### src/rtl/veririsc_pkg.sv
// veririsc_pkg: opcode and FSM state encodings shared by the VeriRISC core and ALU.
package veririsc_pkg;
  localparam int OPW = 3;
  typedef enum logic [OPW-1:0] {
    OP_HLT = 3'd0,
    OP_SKZ = 3'd1,
    OP_ADD = 3'd2,
    OP_AND = 3'd3,
    OP_XOR = 3'd4,
    OP_LDA = 3'd5,
    OP_STO = 3'd6,
    OP_JMP = 3'd7
  } opcode_e;
  typedef enum logic [2:0] {
    S_FETCH  = 3'd0,
    S_DECODE = 3'd1,
    S_OPRD   = 3'd2,
    S_OPWR   = 3'd3,
    S_HALTED = 3'd4
  } state_e;
endpackage

### src/rtl/veririsc_alu.sv
// veririsc_alu: combinational accumulator ALU; ADD drops the carry, LDA passes the operand.
module veririsc_alu
  import veririsc_pkg::*;
#(
  parameter int DWIDTH = 8
) (
  input  opcode_e           op,
  input  logic [DWIDTH-1:0] a,
  input  logic [DWIDTH-1:0] b,
  output logic [DWIDTH-1:0] y
);
  always_comb
    y = op == OP_ADD ? a + b :
        op == OP_AND ? a & b :
        op == OP_XOR ? a ^ b : b;
endmodule

### src/rtl/veririsc_core.sv
// veririsc_core: multicycle accumulator CPU with stallable memory port.
// Define VERIRISC_RESUME_EN to add a resume input that restarts fetch from HALTED.
module veririsc_core
  import veririsc_pkg::*;
#(
  parameter int AWIDTH = 5,
  parameter int DWIDTH = 8
) (
  input  logic              clk,
  input  logic              rst,
`ifdef VERIRISC_RESUME_EN
  input  logic              resume,
`endif
  output logic [AWIDTH-1:0] mem_addr,
  output logic              mem_rd,
  output logic              mem_wr,
  output logic [DWIDTH-1:0] mem_wdata,
  input  logic [DWIDTH-1:0] mem_rdata,
  input  logic              mem_ready,
  output logic              halt,
  output logic [AWIDTH-1:0] pc,
  output logic [DWIDTH-1:0] ac,
  output logic              zero
);
  state_e            state_q, state_d;
  logic [AWIDTH-1:0] pc_q, pc_d, opd;
  logic [DWIDTH-1:0] ir_q, ir_d, ac_q, ac_d, alu_y;
  opcode_e           op;
  logic              resume_i;
`ifdef VERIRISC_RESUME_EN
  assign resume_i = resume;
`else
  assign resume_i = 1'b0;
`endif
  assign op  = opcode_e'(ir_q[DWIDTH-1 -: OPW]);
  assign opd = ir_q[AWIDTH-1:0];
  veririsc_alu #(.DWIDTH(DWIDTH)) u_alu (.op(op), .a(ac_q), .b(mem_rdata), .y(alu_y));
  always_comb begin
    state_d = state_q;
    pc_d    = pc_q;
    ir_d    = ir_q;
    ac_d    = ac_q;
    case (state_q)
      S_FETCH: if (mem_ready) begin
        ir_d    = mem_rdata;
        pc_d    = pc_q + AWIDTH'(1);
        state_d = S_DECODE;
      end
      S_DECODE: begin
        state_d = op == OP_HLT ? S_HALTED :
                  op == OP_STO ? S_OPWR :
                  (op == OP_SKZ || op == OP_JMP) ? S_FETCH : S_OPRD;
        pc_d    = op == OP_JMP ? opd :
                  (op == OP_SKZ && zero) ? pc_q + AWIDTH'(1) : pc_q;
      end
      S_OPRD: if (mem_ready) begin
        ac_d    = alu_y;
        state_d = S_FETCH;
      end
      S_OPWR:   state_d = mem_ready ? S_FETCH : S_OPWR;
      S_HALTED: state_d = resume_i ? S_FETCH : S_HALTED;
      default:  state_d = S_FETCH;
    endcase
  end
  always_ff @(posedge clk) begin
    if (!rst) begin
      state_q <= S_FETCH;
      pc_q    <= '0;
      ir_q    <= '0;
      ac_q    <= '0;
    end else begin
      state_q <= state_d;
      pc_q    <= pc_d;
      ir_q    <= ir_d;
      ac_q    <= ac_d;
    end
  end
  // Requests are gated by rst so an interrupted access never completes.
  assign mem_rd    = rst && (state_q == S_FETCH || state_q == S_OPRD);
  assign mem_wr    = rst && state_q == S_OPWR;
  assign mem_addr  = state_q == S_FETCH ? pc_q : opd;
  assign mem_wdata = ac_q;
  assign halt      = state_q == S_HALTED;
  assign pc        = pc_q;
  assign ac        = ac_q;
  assign zero      = ac_q == '0;
endmodule

### config.mk
export PLATFORM = asap7
export DESIGN_NAME = veririsc_core
export DESIGN_NICKNAME = d
export VERILOG_FILES = /design/src/rtl/veririsc_pkg.sv /design/src/rtl/veririsc_alu.sv /design/src/rtl/veririsc_core.sv
export SDC_FILE = /design/constraint.sdc
export NUM_CORES = 1
export LEC_CHECK = 0
export BUFFER_PORTS_ARGS = -buffer_cell BUFx2_ASAP7_75t_R
export CORE_MARGIN = 1
export CORE_UTILIZATION = 59
export CORNER = BC
export CTS_BUF_LIST = BUFx2_ASAP7_75t_R BUFx4_ASAP7_75t_R BUFx8_ASAP7_75t_R
export DETAILED_ROUTE_END_ITERATION = 8
export PLACE_DENSITY = 0.9
export SYNTH_ARGS = -nofsm -noshare
export SYNTH_HDL_FRONTEND = slang
export SYNTH_HIERARCHICAL = 1
export SYNTH_MINIMUM_KEEP_SIZE = 0
export SYNTH_SLANG_ARGS = --single-unit
### constraint.sdc
# times in ps, capacitances in fF
create_clock -name clk -period 340 [get_ports clk]
set_input_delay 0 -clock clk [delete_from_list [all_inputs] [get_ports clk]]
set_output_delay 0 -clock clk [all_outputs]
set_load 10 [all_outputs]
== Yosys cells after proc, flatten, opt, wreduce, memory -nomap -nowiden ==
Index checks and enable logic that the tools add are counted.
Storage, ports and cells
  memories: 0
  register bits after elaboration: 24
  memory bits (writable): 0
  input bits: 11
  latch bits: 0
  memory bits (read-only): 0
Operators by class
  $add $sub $neg: 2
  shifts and indexed selects: 0
  $lt $le $gt $ge: 0
  multiplexer cells: 15
  equal/unequal tests: 13
  bitwise operators: 2
  divide/modulo/power cells: 0
  reduce and logical (&&, ||, !) cells: 13
  multiply operators: 0
Operator list (count)
  8-bit 2-to-1 mux: 3
  5-bit 2-to-1 mux: 4
  3-bit case mux with 5 select lines: 1
  3-bit by 2-bit == test with 1-bit output, second input constant: 4
  3-bit == test, second input constant: 4
  5-bit case mux with 2 select lines: 1
  3-bit 2-to-1 mux: 3
  8-bit adder: 1
  8-bit bitwise AND: 1
  8-bit logical NOT: 1
  8-bit bitwise XOR: 1
  3-bit by 1-bit == test with 1-bit output, second input constant: 2
  3-bit logical NOT: 2
  2-bit 2-to-1 mux: 3
  2-bit AND reduction: 3
  5-bit by 1-bit adder with 5-bit output, second input constant: 1
  2-bit inequality test, second input constant: 2
  1-bit logical AND: 3
  3-bit inequality test, second input constant: 1
  3-bit AND reduction: 1
  1-bit logical OR: 2
  2-bit nonzero test: 1

== Longest topological paths before layout ==
Gate-level depths: netlist of run 1.
  depth in word-level cells: 6
  depth in mapped cells: 10

== Hierarchy ==
The synthesis of run 1 kept the hierarchy.
Modules (own cells, without submodules)
  veririsc_core: area each 20.222 um^2, seq. area each 6.998 um^2, cells an instance 168, instances 1
  veririsc_alu: area each 13.297 um^2, seq. area each 0.000 um^2, cells an instance 133, instances 1

== Worst setup path before layout of run 1 ==
OpenSTA, ideal clock, no wires.
  path type: flip-flop to flip-flop
  start point: register ac_q[0] (netlist: ac[0])
  end point: register ac_q[6] (netlist: ac[6])
  period minus slack after synthesis: 289.2 ps
  cell stages (with the launch flop): 11
  path slack: 50.8 ps
  data required time: 329.9 ps
  arrival: 279.1 ps
  cells stage by stage: DFFHQNx1 INVx1 AND2x2 FAx1 INVx1 MAJx2 AO221x1 AND5x1 AO211x2 AO222x2 OA211x2
Between the ends
  cells in the longest elaborated chain, start to end: 2
RTL lines
  from (decl): line veririsc_core.sv:27  | logic [DWIDTH-1:0] ir_q, ir_d, ac_q, ac_d, alu_y;
  from (signal assigned): line veririsc_core.sv:70  | ac_q <= '0;
  from (signal assigned): line veririsc_core.sv:75  | ac_q <= ac_d;
  8-bit adder: line veririsc_alu.sv:13  | y = op == OP_ADD ? a + b :
  8-bit 2-to-1 mux: line veririsc_alu.sv:13
  net alu_y[6]: line veririsc_core.sv:27
The timed path passes the listed nets, and every way through them passes these cells.
A chain may end at the register's enable or synchronous reset.

== Worst setup path in the final report of run 1 ==
Same ends and word-level chain as after synthesis.

==> summary.md, run 1 <==
| Metric | Value |
|---|---|
| Slew Viols, Final | `0` |
| Area share of the leading cell type in the synthesized netlist | `about a fifth` |
| Register bit total from synthesis | `24` |
| Most frequent cell after synthesis | `INVx1` |
| Slew @ Worst Pin | `102 ps` |
| Final HPWL DP | `about 500 um` |
| R2R depth | `10` |
| Global-route wire length before repair | `1060 um` |
| Rel. slew slack | `between 60% and 70%` |
| FP Rows | `27` |
| Sequential share of the synthesized area | `20.9%` |
| Ys Warns | `33` |
| Die Area | `91.0 um^2` |
| Post-CTS Setup Inserts | `0` |
| Final Hold Vio Count | `0` |
| Largest net degree at the start of global routing | `26` |
| Setup crit start kind | `flop` |
| Crit path launch | `ac[0]` |
| Worst setup margin | `69.4 ps` |
| DP Worst Slack | `approximately 70 ps` |
| Commonest cells post-synth | `INVx1, NAND2x1, AO21x1` |
| Wirelength per Cell | `1.69 um` |
| CTS tree | `done` |
| Setup TNS | `0 ps` |
| Clk Latency, worst-skew pair | `37 ps` |
| Outcome | `finished clean` |
| Synth area leader | `DFFHQNx1` |
| Die width | `9.54 um` |
| Total clock buffers created by CTS | `3` |
| Synth async-reset ratio | `0%` |
| GPL Wtd Cong | `0.535` |
| Vias in the first global route | `2,450` |
| Worst endpoint required time | `368 ps` |
| # hold bufs at CTS | `11` |
| DP Cell Count | `between 300 and 400` |
| # DRC | `0` |
| Crit path time final | `271 ps` |
| I/O pin count | `41` |
| Port bufs | `40` |
| P_leak | `0.0240 uW` |
| Endpoint class of the critical path | `flop` |
| H-tree depth | `1` |
| Syn_nets | `313` |
| GRT overflow | `0` |
| Worst Skew | `3.39 ps` |
| Power Density | `roughly 11,000 mW/mm^2` |
| Core Region | `54.7 um^2` |
| Maximum vdd drop | `0.00275 V` |
| Post-synth cell types | `40` |
| DRT iter0 DRCs | `between 40 and 50` |
| Hold Path Class | `in -> reg` |
| HP Start | `mem_rdata[0]` |
| Total GRT Usage | `a little under 9%` |
| Clk buf depth | `2` |
| Worst-path fanout max | `6` |
| Routed WL | `639 um` |
| Filler instances | `321` |
| RSZ-0062 raised after global routing | `no` |
| Synth Instances | `between 300 and 400` |
| Area contributors post-synth | `DFFHQNx1, NAND2x1, OA211x2, AO21x1, OA21x2` |
| Clk sinks | `24` |
| Diode count | `0` |
| Max-cap violations | `0` |
| Final std cells w/o fill | `about 380` |
| Area grow syn2layout | `8.09%` |
| Vias per cell | `7.26` |
| Post-CTS resize count | `0` |
| Worst Hold Depth | `3` |
| Detail Route Antenna Nets | `0` |
| Mapped cell area | `about 34 um^2` |
| Worst r2r src | `ac[0]` |
| Via count | `2,752` |
| Worst-path clk slew | `31 ps` |
| Count of final setup violators | `0` |
| Pre-antenna DRT Iters | `3` |
| Initial Util | `approximately 61%` |
| WS Path Type | `reg -> reg` |
| Period utilisation layout | `between 70% and 80%` |
| Root buffer cell | `BUFx2` |
| Share of cells above drive strength 1 | `41.5%` |
| Critical path arrival | `~300 ps` |
| Fin nets | `338` |
| Achievable frequency | `3700 MHz` |
| Avg Inst Size Synth | `0.111 um^2` |
| Chip height | `9.54 um` |
| Ys flop type | `DFFHQNx1` |
logic make-up (layout without fill, tap and decap cells):
kind of cell / after synthesis / in the layout / synth area share [%]
and+or+nand+nor: 97 / 97 / 26.8
AOI/OAI and AO/OA: 95 / 95 / 32.1
buffers and inverters: 73 / 97 / 14.5
DFF: 24 / 24 / 20.9
xor gates and xnor gates: 7 / 7 / 3.48
adders and majority gates: 5 / 5 / 2.17
path summary, 6_finish.rpt:
path	to	slack, ps
setup / recovery	ac[6]	69
hold / removal	ir_q[0]	0.5
setup reg to reg	ac[6]	69
hold reg to reg	pc[4]	50
layout by cell type (no fill, tap or decap), types with 3 or more instances in the layout:
cell type and instances:
AND2x2 13, AND3x1 12, AND4x1 7, AO21x1 26, AO222x2 3, AO22x1 3, AOI21x1 9, BUFx2 54
DFFHQNx1 24, INVx1 41, MAJx2 4, NAND2x1 28, NOR2x1 8, OA211x2 21, OA21x2 18, OAI21x1 5
OR2x2 7, OR3x1 9, OR4x1 4, XNOR2x2 3, XOR2x1 3
area by class of cell:
type	instances	area [um^2]	area share, %
timing repair buffer	52	3.81	10.5
sequential	24	7.00	19.3
clock buffer	4	0.394	1.09
inverter	41	1.79	4.95
multi-input combinational	204	21.7	59.8
tap	54	1.57	4.35
per-layer routing:
| metal | global-route usage, % | up-vias | wire, um |
|---|---|---|---|
| M6 | 0 | 0 | 0 |
| M5 | 3.07 | 0 | 26 |
| M7 | 0 | - | 0 |
| M4 | 0.827 | 31 | 37 |
| M3 | 19.1 | 148 | 334 |
| M2 | 18.8 | 1497 | 240 |
| M1 | - | 1076 | - |
critical path: stages, from the launching register on:
cell      delay, ps
DFFHQNx1         47
INVx1            23
AND2x2           24
FAx1             20
INVx1            14
MAJx2            22
AO221x1          24
AND5x1           32
AO211x2          17
AO222x2          19
OA211x2          19
where the power goes:
| part | leakage [uW] | total, uW | internal, uW | switching, uW |
|---|---|---|---|---|
| combinational | 0.0198 | 199 | 77.2 | 122 |
| clock | 0.000283 | 59.1 | 25.3 | 33.7 |
| sequential | 0.00391 | 137 | 121 | 16.0 |
metrics by stage:
stage	total power [uW]	cell area [um^2]	hold slack, ps	utilization, %
2_1_floorplan	321	33.5	11.1	-
3_3_place_gp	334	35.0	26.7	64.0
3_5_place_dp	336	35.0	27.6	64.0
4_1_cts	394	36.2	0.563	66.2
5_1_grt	405	36.2	0.636	66.2
6_report	395	36.2	0.535	66.2
registers in the layout, indices dropped and copies added, names as in the netlist:
register / flops
ir_q: 8
ac: 8
pc: 5
state_q: 3
No activity file was read; power rests on OpenSTA's default activity.
==> run 2: changes to the inputs <==
==> constraint.sdc (replaced) <==
# times in ps, capacitances in fF
create_clock -name clk -period 260 [get_ports clk]
set_input_delay 0 -clock clk [delete_from_list [all_inputs] [get_ports clk]]
set_output_delay 0 -clock clk [all_outputs]
set_load 10 [all_outputs]
==> run 2 against run 1 <==
  * Die area did not move
  * Critical path type unchanged
  * Cell area rose by 2.6%
  * Sequential share of layout area fell by 0.48 points
  * Combinational power rose by 37%
  * Count of clock-buffer cells in the layout fell by 1
  * Critical endpoint unchanged
  * Non-clock buffer count rose by 10
  * Highest routed layer unchanged
  * Critical path depth did not move
  * Clock power rose by 7.6%
  * Final cell count rose by 2.6%
  * Sequential power rose by 28%
  * Utilization rose by 1.7 points
==> summary.md, run 2 (synthesis gave the netlist of run 1 again) <==
| Metric | Value |
|---|---|
| GRT overflow | `0` |
| Die Area | `91.0 um^2` |
| Worst-path fanout max | `3` |
| # DRC | `0` |
| Most frequent cells in the layout | `BUFx2, INVx1, NAND2x1, AO21x1, DFFHQNx1` |
| Rel. slew slack | `68.2%` |
| Largest net degree at the start of global routing | `26` |
| GPL Wtd Cong | `0.554` |
| Filler instances | `317` |
| Hold EP | `state_q[2]` |
| Global-route wire length before repair | `1090 um` |
| Vias per cell | `7.06` |
| Max-cap violations | `0` |
| Count of final setup violators | `0` |
| Total GRT Usage | `9.00%` |
| Via count | `2,746` |
| R2R depth | `10` |
| Port bufs | `40` |
| Wirelength per Cell | `approximately 1.7 um` |
| Setup crit start kind | `flop` |
| Routed WL | `642 um` |
| Root buffer cell | `BUFx2` |
| HP Start | `mem_ready` |
| Pre-antenna DRT Iters | `4` |
| Crit path time final | `between 200 and 300 ps` |
| Detail Route Antenna Nets | `0` |
| Endpoint class of the critical path | `flop` |
| Chip height | `9.54 um` |
| DP Worst Slack | `approximately 7.3 ps` |
| Slew @ Worst Pin | `102 ps` |
| Share of cells above drive strength 1 | `45.4%` |
| Worst r2r src | `ac[0]` |
| Hold Path Class | `in -> reg` |
| M3 WL | `between 300 and 400 um` |
| P_leak | `0.0250 uW` |
| Slew Viols, Final | `0` |
| Flop-to-flop setup slack | `9 ps` |
| Clk Latency, worst-skew pair | `38 ps` |
| Final Hold Vio Count | `0` |
| Worst r2r dst | `ac[6]` |
| Worst Hold Depth | `4` |
| Final HPWL DP | `501 um` |
| Worst Skew | `3.42 ps` |
| Maximum vdd drop | `0.00331 V` |
| RSZ-0062 raised after global routing | `no` |
| Total clock buffers created by CTS | `3` |
| Vias in the first global route | `2,587` |
| Clk buf depth | `2` |
| Most common cell after layout, fill and taps aside | `BUFx2` |
| Outcome | `finished clean` |
| Power Density | `13,700 mW/mm^2` |
| Post-CTS resize count | `0` |
| Initial Util | `roughly three fifths` |
| Fin nets | `~350` |
| WL M4 | `53 um` |
| Worst endpoint required time | `289 ps` |
| Core Region | `~55 um^2` |
| DRT iter0 DRCs | `80` |
| Fin Hold WS | `1.11 ps` |
| Critical path arrival | `between 200 and 300 ps` |
| WS Path Type | `reg -> reg` |
| H-tree depth | `1` |
| Achievable frequency | `3980 MHz` |
| DRT M2 WL | `231 um` |
| Diode count | `0` |
| Period utilisation layout | `~97%` |
| CTS tree | `done` |
| I/O pin count | `roughly 40` |
| Worst-path clk slew | `32 ps` |
| Clk sinks | `24` |
| Crit path launch | `ac[0]` |
| Die width | `9.54 um` |
| Area grow syn2layout | `10.9%` |
| Worst setup margin | `8.77 ps` |
| FP Rows | `27` |
==> run 2: cell count changes in the layout (fill, tap and decap cells not counted), sizes merged <==
| cell | before | now |
|---|---|---|
| BUF | 56 | 65 |
| INV | 41 | 42 |
==> run 2: where the power goes <==
group          switching, uW  internal (uW)
combinational            165            107
sequential              17.6            158
clock                   45.4           18.2
total                    228            283
==> run 2: worst max-delay path by stage <==
stage / slack (ps) / cells after the start / end
2_1_floorplan: -3 / 10 / ac[6]
3_3_place_gp: 10 / 10 / ac[6]
3_5_place_dp: 7 / 10 / ac[6]
4_1_cts: 10 / 10 / ac[6]
5_1_grt: 2 / 10 / ac[6]
6_report: 9 / 10 / ac[6]
==> run 2: stage by stage <==
stage / cell area (um^2) / utilization (%) / cells / TNS, ps / power, uW
floorplan: 33.7 / - / 301 / -2.90 / 421
global placement: 36.0 / 65.8 / 373 / 0 / 445
detailed placement: 36.0 / 65.8 / 373 / 0 / 447
CTS: 37.2 / 67.9 / 389 / 0 / 510
global route: 37.2 / 67.9 / 389 / 0 / 524
finish: 37.2 / 67.9 / 389 / 0 / 510
==> run 2: critical path, stage by stage (launching register included) <==
cell and delay [ps]:
DFFHQNx1 51, INVx3 10, AND2x4 16, FAx1 20, INVx1 14, MAJx2 21
AO221x1 25, AND5x1 30, AO211x2 17, AO222x2 19, OA211x2 19
==> run 2: area by class of cell <==
class                   instances  area (um^2)  share of cell area [%]
multi-input cells             204         21.7                    58.5
flip-flops and latches         24         7.00                    18.8
repair buffers                 62         4.67                    12.6
inverters                      41         1.91                    5.14
well taps                      54         1.57                    4.24
clock buffers                   3        0.219                   0.588
clock inverters                 1       0.0729                   0.196
==> run 2: what timing repair did <==
action | in CTS | in global routing
setup endpoints to repair | 0 | 0
hold buffers | 12 | 0
endpoints found under the hold margin | 16 | 0
setup buffers | 0 | 0
==> run 2: per-layer routing <==
layer / vias to the layer above / share of wire [%] / GRT usage, %
M1: 1096 / - / -
M2: 1451 / 36 / 19.4
M3: 172 / 52 / 19.3
M4: 27 / 8.3 / 1.61
M5: 0 / 3.6 / 3.02
M6: 0 / 0 / 0
M7: - / 0 / 0
==> run 3: changes to the inputs <==
--- a/config.mk
+++ b/config.mk
@@ -5,7 +5,9 @@
 export SDC_FILE = /design/constraint.sdc
 export NUM_CORES = 1
 export LEC_CHECK = 0
+export ABC_AREA = 1
 export BUFFER_PORTS_ARGS = -buffer_cell BUFx2_ASAP7_75t_R
+export CORE_ASPECT_RATIO = 1.25
 export CORE_MARGIN = 1
 export CORE_UTILIZATION = 59
 export CORNER = BC
==> run 3 against run 2 <==
  * Maximum frequency increased by 6.5%
  * Power increased by 42%
  * Clock power about the same
  * Cell area increased by 2.3%
  * Critical endpoint unchanged
  * Largest cell class unchanged
  * Largest power group unchanged
==> summary.md, run 3 <==
| Metric | Value |
|---|---|
| Outcome | `finished clean` |
| Worst Skew | `3.89 ps` |
| I/O pin count | `41` |
| Final HPWL DP | `483 um` |
| RSZ-0062 raised after global routing | `no` |
| Synth area leader | `DFFHQNx1` |
| # DRC | `0` |
| Largest net degree at the start of global routing | `26` |
| Avg Inst Size Synth | `0.112 um^2` |
| Critical path arrival | `264 ps` |
| Root buffer cell | `BUFx2` |
| Hold Path Class | `in -> reg` |
| Setup crit start kind | `flop` |
| Wirelength per Cell | `1.47 um` |
| Ys flop type | `DFFHQNx1` |
| Port bufs | `40` |
| H-tree depth | `1` |
| Area contributors post-synth | `DFFHQNx1, NAND2x1, OAI21x1, NOR2x1, INVx1` |
| Most frequent cell after synthesis | `INVx1` |
| Count of final setup violators | `0` |
| Achievable frequency | `4240 MHz` |
| Vias in the first global route | `roughly 2,400` |
| Via count | `2,508` |
| Detail Route Antenna Nets | `0` |
| Pre-antenna DRT Iters | `3` |
| Endpoint class of the critical path | `flop` |
| Synth async-reset ratio | `0%` |
| Post-synth cell types | `31` |
| Die Area | `90.7 um^2` |
| HP Start | `mem_rdata[3]` |
| Worst r2r src | `ac[0]` |
| Global-route wire length before repair | `1010 um` |
| Crit path time final | `236 ps` |
| Sequential share of the synthesized area | `21.0%` |
| Area grow syn2layout | `14.1%` |
| Slew @ Worst Pin | `104 ps` |
| Vias per cell | `6.22` |
| Clk Latency, worst-skew pair | `38 ps` |
| Share of cells above drive strength 1 | `35.6%` |
| Filler instances | `~310` |
| Worst-path fanout max | `5` |
| Post-CTS Setup Inserts | `0` |
| Total power | `723 uW` |
| Chip height | `10.4 um` |
| CTS tree | `done` |
| Routed WL | `~590 um` |
| GPL Wtd Cong | `0.526` |
| Syn_nets | `slightly above 300` |
| Core Region | `about 54 um^2` |
| Most common cell after layout, fill and taps aside | `BUFx2` |
| Clk sinks | `24` |
| Most frequent cells in the layout | `BUFx2, INVx1, NAND2x1, NOR2x1, OAI21x1` |
| Register bit total from synthesis | `24` |
| Fin nets | `356` |
| Commonest cells post-synth | `INVx1, NAND2x1, NOR2x1` |
| Synth Instances | `298` |
| DRT iter0 DRCs | `25` |
| Mapped cell area | `roughly 33 um^2` |
| Clk buf depth | `2` |
| Max-cap violations | `0` |
| P_leak | `roughly 0.025 uW` |
| FP Rows | `30` |
| Initial Util | `61.9%` |
| Worst-path clk slew | `between 30 and 40 ps` |
| Setup TNS | `0 ps` |
| Area share of the leading cell type in the synthesized netlist | `around a fifth` |
| Die width | `8.72 um` |
| GRT overflow | `0` |
| Worst endpoint required time | `288 ps` |
| Diode count | `0` |
| Crit path launch | `ac[0]` |
| Final Hold Vio Count | `0` |
| Power Density | `19,000 mW/mm^2` |
| Total clock buffers created by CTS | `3` |
| Maximum vdd drop | `0.00407 V` |
| WS Path Type | `reg -> reg` |
| Total GRT Usage | `8.25%` |
| Ys Warns | `33` |
| Slew Viols, Final | `0` |
| Rel. slew slack | `67.4%` |
| Period utilisation layout | `roughly nine tenths` |
-- run 3: cell types whose count changed in the layout (fill, tap and decap cells not counted), sizes merged, moves of 11 or more --
cell	change
OAI21	+22
NAND2	+18
OA21	-12
NOR2	+27
INV	+11
-- run 3: kinds of logic after synthesis --
kind of cell	after synthesis	synth area share, %
AND/OR/NAND/NOR	104	30.5
AO/OA/AOI/OAI	85	28.4
buffers and inverters	69	12.2
flip-flops	24	21.0
XOR/XNOR	15	7.31
adder cells (fa/ha/maj)	1	0.613
-- run 3: area by class of cell --
type / count / area (um^2) / area share (%)
Clock inverter: 1 / 0.0729 / 0.192
Timing Repair Buffer: 58 / 4.27 / 11.2
Clock buffer: 3 / 0.219 / 0.575
Sequential cell: 24 / 7.00 / 18.4
Tap cell: 60 / 1.75 / 4.60
Multi-Input combinational cell: 205 / 22.3 / 58.6
Inverter: 52 / 2.43 / 6.41
-- run 3: where the power goes --
| part | switching [uW] | internal [uW] |
|---|---|---|
| Clock | 45.6 | 18.1 |
| Sequential | 24.5 | 178 |
| Combinational | 298 | 159 |
-- run 3: what timing repair did --
| action | CTS | global route |
|---|---|---|
| endpoints found under the hold margin | 13 | 0 |
| resized for setup | 0 | 0 |
| hold buffers | 15 | 0 |
-- run 3: path summary, 6_finish.rpt --
path              endpoint  slack (ps)  cells after the start
hold reg to reg      pc[0]          54                      3
setup / recovery     ac[6]          24                     13
setup reg to reg     ac[6]          24                     13
hold / removal     ir_q[3]         0.6                      3
-- run 3: layer usage --
metal | up-vias | routed length, um | global-route usage [%]
M6 | 0 | 0 | 0
M7 | - | 0 | 0
M2 | 1333 | 203 | 16.0
M1 | 1037 | - | -
M3 | 113 | 325 | 19.2
M4 | 25 | 39 | 1.53
M5 | 0 | 22 | 2.87
-- run 3: through the flow --
stage | utilization (%) | hold slack (ps) | area [um^2] | worst slack, ps | std cells
after floorplan | - | 1.68 | 33.3 | 5.53 | 298
after global placement | 68.1 | 27.8 | 36.6 | 27.1 | 384
after detailed placement | 68.1 | 27.8 | 36.6 | 26.1 | 384
after CTS | 70.7 | 0.122 | 38.0 | 24.6 | 403
after global routing | 70.7 | 0.154 | 38.0 | 12.4 | 403
final | 70.7 | 0.594 | 38.0 | 24.0 | 403
-- run 3: worst max-delay path, stage by stage (launching register included) --
cell and delay [ps]:
DFFHQNx1 46, INVx1 20, NAND2x2 17, INVx2 10
FAx1 16, INVx1 19, NAND3x2 21, NOR2x2 12
OAI21x1 10, NAND2x1 8, OAI21x1 9, INVx1 7
NAND2x1 8, OA211x2 21
